`src/rtl/uart_core.sv`:
```
// Full-duplex UART: valid/ready transmitter and mid-bit-sampling receiver on one clock.
// Optional parity bit is enabled by defining UART_PARITY_EN.
module uart_core #(
    parameter int CLKS_PER_BIT = 16,
    parameter int DATA_BITS    = 8,
    parameter int STOP_BITS    = 1,
    parameter int PARITY_ODD   = 0
) (
    input  logic                 clk,
    input  logic                 rst,
    input  logic                 rx_i,
    output logic                 tx_o,
    input  logic [DATA_BITS-1:0] tx_data,
    input  logic                 tx_valid,
    output logic                 tx_ready,
    output logic [DATA_BITS-1:0] rx_data,
    output logic                 rx_valid,
    output logic                 rx_frame_err,
    output logic                 rx_parity_err
);

    localparam int CNT_W = $clog2(CLKS_PER_BIT);
    localparam int IDX_W = $clog2(DATA_BITS + 1);
    localparam logic [CNT_W-1:0] CNT_LAST  = CNT_W'(CLKS_PER_BIT - 1);
    localparam logic [CNT_W-1:0] CNT_HALF  = CNT_W'(CLKS_PER_BIT / 2 - 1);
    localparam logic [IDX_W-1:0] IDX_LAST  = IDX_W'(DATA_BITS - 1);
    localparam logic [IDX_W-1:0] STOP_LAST = IDX_W'(STOP_BITS - 1);

    // Handshake: a word transfers on a rising edge where tx_valid && tx_ready;
    // tx_ready stays low for the whole frame and tx_valid is ignored meanwhile.
    typedef enum logic [2:0] {
        ST_IDLE,
        ST_START,
        ST_DATA,
`ifdef UART_PARITY_EN
        ST_PARITY,
`endif
        ST_STOP
    } state_t;

`ifdef UART_PARITY_EN
    localparam logic ODD = PARITY_ODD[0];
`else
    logic unused_parity_odd;
    assign unused_parity_odd = PARITY_ODD[0];
`endif

    // ---------------- transmitter ----------------
    state_t                 tx_state;
    logic [CNT_W-1:0]       tx_cnt;
    logic [IDX_W-1:0]       tx_idx;
    logic [DATA_BITS-1:0]   tx_shift;
`ifdef UART_PARITY_EN
    logic                   tx_par;
`endif

    always_ff @(posedge clk or posedge rst) begin
        if (rst) begin
            tx_state <= ST_IDLE;
            tx_o     <= 1'b1;
            tx_ready <= 1'b1;
            tx_cnt   <= '0;
            tx_idx   <= '0;
            tx_shift <= '0;
`ifdef UART_PARITY_EN
            tx_par   <= 1'b0;
`endif
        end else begin
            case (tx_state)
                ST_IDLE: begin
                    if (tx_valid) begin
                        tx_state <= ST_START;
                        tx_o     <= 1'b0;
                        tx_ready <= 1'b0;
                        tx_cnt   <= '0;
                        tx_shift <= tx_data;
`ifdef UART_PARITY_EN
                        tx_par   <= (^tx_data) ^ ODD;
`endif
                    end
                end
                ST_START: begin
                    if (tx_cnt == CNT_LAST) begin
                        tx_state <= ST_DATA;
                        tx_cnt   <= '0;
                        tx_idx   <= '0;
                        tx_o     <= tx_shift[0];
                        tx_shift <= tx_shift >> 1;
                    end else begin
                        tx_cnt <= tx_cnt + 1'b1;
                    end
                end
                ST_DATA: begin
                    if (tx_cnt == CNT_LAST) begin
                        tx_cnt <= '0;
                        if (tx_idx == IDX_LAST) begin
`ifdef UART_PARITY_EN
                            tx_state <= ST_PARITY;
                            tx_o     <= tx_par;
`else
                            tx_state <= ST_STOP;
                            tx_o     <= 1'b1;
                            tx_idx   <= '0;
`endif
                        end else begin
                            tx_idx   <= tx_idx + 1'b1;
                            tx_o     <= tx_shift[0];
                            tx_shift <= tx_shift >> 1;
                        end
                    end else begin
                        tx_cnt <= tx_cnt + 1'b1;
                    end
                end
`ifdef UART_PARITY_EN
                ST_PARITY: begin
                    if (tx_cnt == CNT_LAST) begin
                        tx_state <= ST_STOP;
                        tx_cnt   <= '0;
                        tx_idx   <= '0;
                        tx_o     <= 1'b1;
                    end else begin
                        tx_cnt <= tx_cnt + 1'b1;
                    end
                end
`endif
                ST_STOP: begin
                    // tx_idx counts stop bits here so the bit counter never wraps mid-bit
                    if (tx_cnt == CNT_LAST) begin
                        tx_cnt <= '0;
                        if (tx_idx == STOP_LAST) begin
                            tx_state <= ST_IDLE;
                            tx_ready <= 1'b1;
                        end else begin
                            tx_idx <= tx_idx + 1'b1;
                        end
                    end else begin
                        tx_cnt <= tx_cnt + 1'b1;
                    end
                end
                default: begin
                    tx_state <= ST_IDLE;
                    tx_o     <= 1'b1;
                    tx_ready <= 1'b1;
                end
            endcase
        end
    end

    // ---------------- receiver ----------------
    logic rx_meta;
    logic rxs;

    always_ff @(posedge clk or posedge rst) begin
        if (rst) begin
            rx_meta <= 1'b1;
            rxs     <= 1'b1;
        end else begin
            rx_meta <= rx_i;
            rxs     <= rx_meta;
        end
    end

    state_t                 rx_state;
    logic [CNT_W-1:0]       rx_cnt;
    logic [IDX_W-1:0]       rx_idx;
    logic [DATA_BITS-1:0]   rx_shift;
`ifdef UART_PARITY_EN
    logic                   rx_par_bad;
`else
    assign rx_parity_err = 1'b0;
`endif

    always_ff @(posedge clk or posedge rst) begin
        if (rst) begin
            rx_state     <= ST_IDLE;
            rx_cnt       <= '0;
            rx_idx       <= '0;
            rx_shift     <= '0;
            rx_data      <= '0;
            rx_valid     <= 1'b0;
            rx_frame_err <= 1'b0;
`ifdef UART_PARITY_EN
            rx_par_bad    <= 1'b0;
            rx_parity_err <= 1'b0;
`endif
        end else begin
            rx_valid <= 1'b0;
            case (rx_state)
                ST_IDLE: begin
                    if (!rxs) begin
                        rx_state <= ST_START;
                        rx_cnt   <= '0;
                    end
                end
                ST_START: begin
                    // Half-bit check rejects short low glitches on the line
                    if (rx_cnt == CNT_HALF) begin
                        rx_cnt <= '0;
                        rx_idx <= '0;
                        rx_state <= rxs ? ST_IDLE : ST_DATA;
                    end else begin
                        rx_cnt <= rx_cnt + 1'b1;
                    end
                end
                ST_DATA: begin
                    if (rx_cnt == CNT_LAST) begin
                        rx_cnt   <= '0;
                        rx_shift <= {rxs, rx_shift[DATA_BITS-1:1]};
                        if (rx_idx == IDX_LAST) begin
`ifdef UART_PARITY_EN
                            rx_state <= ST_PARITY;
`else
                            rx_state <= ST_STOP;
`endif
                        end else begin
                            rx_idx <= rx_idx + 1'b1;
                        end
                    end else begin
                        rx_cnt <= rx_cnt + 1'b1;
                    end
                end
`ifdef UART_PARITY_EN
                ST_PARITY: begin
                    if (rx_cnt == CNT_LAST) begin
                        rx_cnt     <= '0;
                        rx_par_bad <= rxs != ((^rx_shift) ^ ODD);
                        rx_state   <= ST_STOP;
                    end else begin
                        rx_cnt <= rx_cnt + 1'b1;
                    end
                end
`endif
                ST_STOP: begin
                    // Only the first stop bit is checked; returning to IDLE here
                    // lets a following start bit be caught without a gap.
                    if (rx_cnt == CNT_LAST) begin
                        rx_cnt       <= '0;
                        rx_state     <= ST_IDLE;
                        rx_data      <= rx_shift;
                        rx_frame_err <= ~rxs;
                        rx_valid     <= 1'b1;
`ifdef UART_PARITY_EN
                        rx_parity_err <= rx_par_bad;
`endif
                    end else begin
                        rx_cnt <= rx_cnt + 1'b1;
                    end
                end
                default: begin
                    rx_state <= ST_IDLE;
                end
            endcase
        end
    end

endmodule
```
`config.mk`:
```
export PLATFORM = ihp-sg13g2
export DESIGN_NAME = uart_core
export DESIGN_NICKNAME = d
export VERILOG_FILES = /design/src/rtl/uart_core.sv
export SDC_FILE = /design/constraint.sdc
export NUM_CORES = 1
export LEC_CHECK = 0
export ABC_AREA = 0
export BUFFER_PORTS_ARGS = -buffer_cell sg13g2_buf_2
export CELL_PAD_IN_SITES_DETAIL_PLACEMENT = 1
export CELL_PAD_IN_SITES_GLOBAL_PLACEMENT = 1
export CORE_AREA = 35 35 134 137
export CTS_BUF_LIST = sg13g2_buf_8
export DETAILED_ROUTE_END_ITERATION = 7
export DIE_AREA = 0 0 169 172
export PLACE_DENSITY = 0.84
export SYNTH_ARGS = -nofsm -noshare
export SYNTH_HDL_FRONTEND = slang
export SYNTH_SLANG_ARGS = --single-unit
```
`constraint.sdc`:
```
create_clock -name clk -period 1.5 [get_ports clk]
set_clock_uncertainty 0.1 [all_clocks]
set_input_delay 0.3 -clock clk [delete_from_list [all_inputs] [get_ports clk]]
set_output_delay 0.3 -clock clk [all_outputs]
set_load 0.02 [all_outputs]
```
======== After elaboration in Yosys (flattened, before gate mapping) ========
Cells that the tools add are included.
operators by class
  add/subtract/negate cells ............... 4
  multipliers ............................. 0
  divide/modulo/power cells ............... 0
  $lt $le $gt $ge ......................... 0
  equal/unequal tests ..................... 25
  shifts and indexed selects .............. 0
  mux-type cells .......................... 46
  bitwise gates (word level) .............. 3
  reduce and logical (&&, ||, !) cells .... 22
operators by type and width
  kind                                                  count
  two-way mux 4 bit                                     13
  two-way mux 3 bit                                     11
  two-way mux 8 bit                                     4
  != test 2 bit (second input constant)                 14
  case mux 3 bit (4 select lines)                       2
  case mux 4 bit (3 select lines)                       2
  case mux 8 bit (3 select lines)                       1
  adder 4 x 1 -> 4 bit (second input constant)          4
  case mux 4 bit (2 select lines)                       2
  AND reduction 5 bit                                   3
  equality test 3 x 2 -> 1 bit (second input constant)  4
  equality test 4 x 3 -> 1 bit (second input constant)  3
  AND reduction 4 bit                                   3
  nonzero test 3 bit                                    3
  equality test 4 bit (second input constant)           2
  two-way mux 1 bit                                     8
  AND reduction 2 bit                                   4
  equality test 3 x 1 -> 1 bit (second input constant)  2
  zero test 3 bit                                       2
  AND reduction 6 bit                                   1
  zero test 4 bit                                       1
  case mux 1 bit (4 select lines)                       1
  nonzero test 2 bit                                    2
  OR reduction 2 bit                                    2
  other kinds (4)                                       6
word-level totals
  register bits after elaboration ......... 52
  latch bits .............................. 0
  bits in writable memories ............... 0
  memory bits (read-only) ................. 0
  input bits .............................. 12
  output and inout bits ................... 13
  word-level logic and storage cells ...... 115
  memories kept ........................... 0

======== Depth between registers and ports, before layout ========
Gate-level depths: netlist (run 1).
  depth after elaboration ................. 4
  gate-level depth with buffers ........... 6
  depth with buffers taken out ............ 4

======== Worst setup path after synthesis (run 1) ========
No wires, ideal clock.
  kind .................................... reg2reg
  from .................................... reg tx_cnt[0]
  to ...................................... reg tx_shift[0]
  data arrival time ....................... 973 ps
  data required time ...................... 1278 ps
  setup slack ............................. 305 ps
  stages on the path, launching flop included .. 7
  period minus slack after synthesis ...... 1195 ps
  cells stage by stage .................... dfrbpq_1 -> and4_1 -> buf_8 -> nand3_1 -> o21ai_1 -> buf_4 -> mux2_1
on the way
  longest elaborated chain between the ends .. 3
  elaborated cells on any way between the ends .. 4
  classes of those cells .................. eq/ne: 3; reduce/logical: 1
RTL lines
  item                                      RTL line  source
  start: declaration                        50        logic [CNT_W-1:0] tx_cnt;
  start signal: assignment                  90        tx_cnt <= tx_cnt + 1'b1;
  start signal: assignment                  111       tx_cnt <= tx_cnt + 1'b1;
  start signal: assignment                  137       tx_cnt <= tx_cnt + 1'b1;
  equality test 4 bit (*)                   83, 94
  != test 2 bit (no source line)            n/a
  AND reduction 5 bit (no source line) (*)  n/a
  end signal: assignment                    76        tx_shift <= tx_data;
  end signal: assignment                    88        tx_shift <= tx_shift >> 1;
  end signal: assignment                    108       tx_shift <= tx_shift >> 1;
  end: declaration                          52        logic [DATA_BITS-1:0] tx_shift;
Every way passes the cells marked *; elsewhere a longest branch is shown, timed or not.
A chain may end at the register's enable or synchronous reset.

======== Worst setup path in the final report (run 1) ========
  from .................................... reg tx_cnt[0]
  to ...................................... reg tx_shift[3]
The elaborated chain is that of the path after synthesis.

==> summary.txt, run 1 <==
CTS
  – Root buffer cell: buf_8
  – CTS clk-pin slew, worst paths: 0.03 ns
  – TritonCTS clock tree: done
  – Num CTS Buffers: 9
  – Post-cts resize count: 0
  – Hold_buf cts: 0
  – Setup bufs post-CTS: 0
  – Max Buffers Root-to-Sink: 2
  – Clock insertion delay at the later pin of the skew report: 0.17 ns
  – Sink Count: 50
  – H-tree depth: 3

Routing
  – Final WL: 7010 um
  – DRC viols: 0
  – Via count: 1634
  – Router iterations before antenna repair: 4
  – DR iter-0 viols: 54
  – Metal3 wire length: 3020 um
  – Post-route ant nets: 0
  – Vias per cell: 6.19
  – WL per Instance: 26.6 um
  – Metal4 Routed Length: 181 um
  – Wire length on Metal2: 3810 um

Timing
  – Period Utilization, post-route: 0.926
  – Max-slew headroom: 0.887
  – Worst Tran Pin Value: 0.284 ns
  – Max-fanout violation count: 0
  – Final Hold Viols: 0
  – Max Clk Rate: 0.720 GHz
  – Final Max Tran Viols: 0
  – Setup violators final: 0
  – Min cycle time layout: 1.39 ns
  – WHS: 0.0956 ns
  – Fin Setup TNS: 0 ns
  – RSZ-0062 raised after global routing: false

Floorplan
  – Core area: 0.00972 sq mm
  – Die width: 169 um
  – IO Pins: 25
  – Die area: 0.0291 sq mm
  – Tap cells: 0
  – Initial Util: 0.445
  – Die Y-Extent: 172 um
  – Rows: 26

Worst setup path
  – R2R cell count: 5
  – Setup crit end: tx_shift[3]
  – CP required: 1.46 ns
  – R2R Path Start: tx_cnt[0]
  – Startpoint Class: flop
  – Worst Setup SP: tx_cnt[0]
  – RR Endpoint: tx_shift[3]
  – Crit Path Class: reg -> reg
  – CP arrival: 1.34 ns
  – CP Capture Type: flop
  – Crit-path max FO: 8
  – R2R setup slack: 0.11 ns

Synth
  – Seq/Total Area, Yosys: 0.567
  – Mapped cell area: 0.00432 sq mm
  – Synth area leader: dfrbpq_1
  – Distinct cells, synth: 30
  – Synth area leaders: dfrbpq_1, mux2_1, o21ai_1, a21oi_1, nand2_1
  – Synth Net Count: 228
  – Synth warn: 1
  – Synth Instances: 216
  – FF+latch count, synth: 50
  – Avg Cell Area, Syn: 20.0 sq um
  – Synth top area share: 0.567

Hold path
  – Worst hold path class: reg -> reg

Power and ir drop
  – Clock Power Share: 0.251
  – Net Sw Frac: 0.189
  – Max VDD drop: 4360 uV
  – Combinational power share: 0.107
  – Sequential share of power: 0.642
  – Switching power: 592 uW
  – Pleak: 0.311 uW
  – Internal Power: 2550 uW
  – PwrDens: 658 mW/mm^2

Finish
  – Area grow syn2layout: 10.5%
  – Commonest cells after routing, fill and taps aside: dfrbpq_1, mux2_1, buf_2
  – Commonest non-fill, non-tap cell in the layout: dfrbpq_1
  – Layout cell share with drive strength beyond 1: 0.140
  – Final nets: 272
  – FILL cells: 637
  – ANT cells: 0

Global routing
  – Grt ovf: 0
  – First-pass GRT wire length: 11100 um
  – Initial antenna violation count: 0
  – Largest net degree at the start of global routing: 9
  – GRT Util Overall: 0.0338
  – Vias in the first global route: 1756

Place
  – Port Buffer Count: 23
  – RD Place Congestion: 0.485
  – DP HPWL: 5370 um

Outcome
  – Status: finished clean

Flow run
  – Max Cap Viol: 0
flip-flops by register name, summed over array words and instances (netlist names), 2 cells and up:
signal / cells
tx_state: 2
rx_data: 8
tx_idx: 4
tx_cnt: 4
tx_shift: 8
rx_cnt: 4
rx_idx: 4
rx_state: 2
rx_shift: 8
layout make-up:
type,count,area (sq um),area share
Clock buffer,9,212,0.0445
Clock inverter,6,32.7,0.00684
Inverter,13,74.4,0.0156
Multi-Input combinational cell,142,1630,0.341
Sequential cell,50,2450,0.513
Tie cell,1,7.26,0.00152
Timing Repair Buffer,43,372,0.0779
critical path, cell delays in order, from the launching register on:
cell	delay [ns]
dfrbpq_1	0.25
and4_1	0.22
nand3_1	0.11
o21ai_1	0.15
buf_1	0.23
mux2_1	0.21
power groups by stage:
stage / Sequential [uW] / Clock, uW / Combinational [uW]
6_report: 2020 / 789 / 337
5_1_grt: 2020 / 856 / 376
4_1_cts: 2010 / 809 / 339
3_5_place_dp: 2030 / 0 / 333
3_3_place_gp: 2030 / 0 / 316
2_1_floorplan: 2020 / 0 / 253
worst min-delay path by stage:
stage                  from  end  slack, ns  cells after the start
finish              rx_meta  rxs        0.1                      0
global route        rx_meta  rxs       0.11                      0
CTS                 rx_meta  rxs        0.1                      0
detailed placement  rx_meta  rxs       0.09                      0
global placement    rx_meta  rxs       0.09                      0
floorplan           rx_meta  rxs       0.08                      0
metrics by stage:
stage	instances	area [sq um]	setup WS, ns	total power [uW]	utilization
global placement	249	4530	0.136	2340	0.466
CTS	264	4780	0.105	3160	0.491
floorplan	216	4320	0.0176	2270	-
detailed placement	249	4530	0.0793	2360	0.466
finish	264	4780	0.111	3140	0.491
global route	264	4780	0.0310	3260	0.491
Yosys cell counts (all sizes together):
library cell / n
nand2b: 3
buf: 10
nand3: 8
xor2: 4
nand4: 2
and3: 4
nand3b: 5
a21o: 4
nor3: 3
dfrbpq: 50
xnor2: 3
nor2b: 5
nor2: 9
inv: 13
o21ai: 19
nor4: 4
mux2: 30
and4: 1
nand2: 16
tielo: 1
and2: 3
a22oi: 4
a21oi: 14
or2: 1
routing by layer:
layer   track usage  part of all wire  vias to the layer above
Metal5            0           0.00071                        -
Metal4            0             0.026                        2
Metal3       0.0505              0.43                       25
Metal2       0.0891              0.54                      726
Metal1            -                 -                      881
cell families (layout without fill, tap and decap cells):
group           count (synthesis)  count (layout)  synth area share
xor+xnor                        7               7            0.0235
compound gates                 41              41            0.0911
other cells                     1               1           0.00168
mux                            30              30             0.126
flops                          50              50             0.567
buf+inv                        23              71            0.0550
simple gates                   64              64             0.136
(Power assumes the default switching activity.)
==> inputs of run 2 (changes only) <==
--- a/config.mk
+++ b/config.mk
@@ -14,6 +14,7 @@
 export DETAILED_ROUTE_END_ITERATION = 7
 export DIE_AREA = 0 0 169 172
 export PLACE_DENSITY = 0.84
+export RECOVER_POWER = 50
 export SYNTH_ARGS = -nofsm -noshare
 export SYNTH_HDL_FRONTEND = slang
 export SYNTH_SLANG_ARGS = --single-unit
==> summary.txt, run 2 (synthesis gave the netlist of run 1 again) <==
Outcome
  – Status: finished clean

Floorplan
  – Die area: 0.0291 sq mm
  – Core area: 0.00972 sq mm
  – Die Y-Extent: 172 um
  – Tap cells: 0
  – Die width: 169 um
  – Rows: 26
  – IO Pins: 25
  – Initial Util: 0.445

Worst setup path
  – CP arrival: 1.35 ns
  – Startpoint Class: flop
  – Crit-path max FO: 8
  – CP max stage delay: 0.25 ns
  – CP max stage cell: dfrbpq_1
  – CP Capture Type: flop
  – Worst-path cell chain: and4_1 -> nand3_1 -> o21ai_1 -> buf_1 -> mux2_1
  – Crit Path Class: reg -> reg
  – CP required: 1.46 ns

Power and ir drop
  – Pleak: 0.310 uW
  – Max VDD drop: 4860 uV
  – PwrDens: 662 mW/mm^2
  – Power, Total: 3140 uW

Timing
  – Min cycle time layout: 1.39 ns
  – Fin Setup TNS: 0 ns
  – WHS: 0.0958 ns
  – Setup ws final: 0.111 ns
  – Max Clk Rate: 0.720 GHz
  – Final Max Tran Viols: 0
  – Final Hold Viols: 0
  – Period Utilization, post-route: 0.926
  – RSZ-0062 raised after global routing: false
  – Max-fanout violation count: 0
  – Worst Tran Pin Value: 0.284 ns
  – Max-slew headroom: 0.887
  – Setup violators final: 0

Routing
  – Post-route ant nets: 0
  – Metal4 Routed Length: 163 um
  – Final WL: 6990 um
  – DR iter-0 viols: 52
  – Via count: 1631
  – DRC viols: 0
  – Wire length on Metal2: 3810 um
  – Metal3 wire length: 3020 um
  – Router iterations before antenna repair: 5
  – WL per Instance: 26.5 um
  – Vias per cell: 6.18

CTS
  – Num CTS Buffers: 9
  – Post-cts resize count: 0
  – Sink Count: 50
  – H-tree depth: 3
  – Root buffer cell: buf_8
  – Hold_buf cts: 0
  – Clock insertion delay at the later pin of the skew report: 0.18 ns
  – TritonCTS clock tree: done
  – CTS clk-pin slew, worst paths: 0.03 ns
  – Setup bufs post-CTS: 0
  – Max Buffers Root-to-Sink: 2

Finish
  – Layout cell share with drive strength beyond 1: 0.0985
  – Top flop regs: rx_data x8, rx_shift x8, tx_shift x8
  – Commonest non-fill, non-tap cell in the layout: dfrbpq_1
  – FILL cells: 647
  – Multi-input logic area: 0.00163 sq mm
  – Area grow syn2layout: 9.70%
  – Cell area after layout: 0.00474 sq mm
  – Commonest cells after routing, fill and taps aside: dfrbpq_1, mux2_1, buf_1
  – Final nets: 272
  – ANT cells: 0
  – Register area: 0.00245 sq mm

Place
  – RD Place Congestion: 0.485
  – Cell Area, Placed: 0.00453 sq mm
  – DP HPWL: 5370 um
  – Pre-CTS WS: 0.0793 ns
  – Port Buffer Count: 23

Global routing
  – Grt ovf: 0
  – GRT Util Overall: 0.0338
  – First-pass GRT wire length: 11100 um
  – Largest net degree at the start of global routing: 9
  – Vias in the first global route: 1756
  – Initial antenna violation count: 0

Flow run
  – Max Cap Viol: 0

Hold path
  – Worst hold path class: reg -> reg
run 2: power breakdown:
group,internal (uW),switching [uW]
Sequential,1950,69.5
Clock,454,337
Combinational,145,187
run 2: through the flow:
step,utilization,cells
after floorplan,-,216
after global placement,0.466,249
after detailed placement,0.466,249
after CTS,0.491,264
after global routing,0.488,264
final,0.488,264
run 2: layer usage:
layer / share of wire / track usage / vias to the layer above
Metal3: 0.43 / 0.0505 / 22
Metal5: 0 / 0 / -
Metal1: - / - / 881
Metal4: 0.023 / 0 / 0
Metal2: 0.54 / 0.0891 / 728
run 2: worst paths after layout:
kind	startpoint	end	slack (ns)	depth (start not counted)
worst min register to register	rx_meta	rxs	0.1	0
min in group asynchronous	rst	rx_idx[2]	0.31	2
max in group asynchronous	rst	rx_data[6]	0.46	4
worst max-delay path	tx_cnt[0]	tx_shift[3]	0.11	5
worst min-delay path	rx_meta	rxs	0.1	0
worst max register to register	tx_cnt[0]	tx_shift[3]	0.11	5
run 2: layout make-up:
| type | instances | share of cell area |
|---|---|---|
| Inverter | 13 | 0.0157 |
| Sequential cell | 50 | 0.517 |
| Tie cell | 1 | 0.00153 |
| Timing Repair Buffer | 43 | 0.0712 |
| Clock buffer | 9 | 0.0448 |
| Clock inverter | 6 | 0.00689 |
| Multi-Input combinational cell | 142 | 0.343 |
run 2: worst max-delay path: cells and delay by family (launching register included):
family	cells	cell delay [ns]
AOI/OAI and AO/OA	1	0.15
buffers and inverters	1	0.23
DFF	1	0.25
muxes	1	0.21
and+or+nand+nor	2	0.33
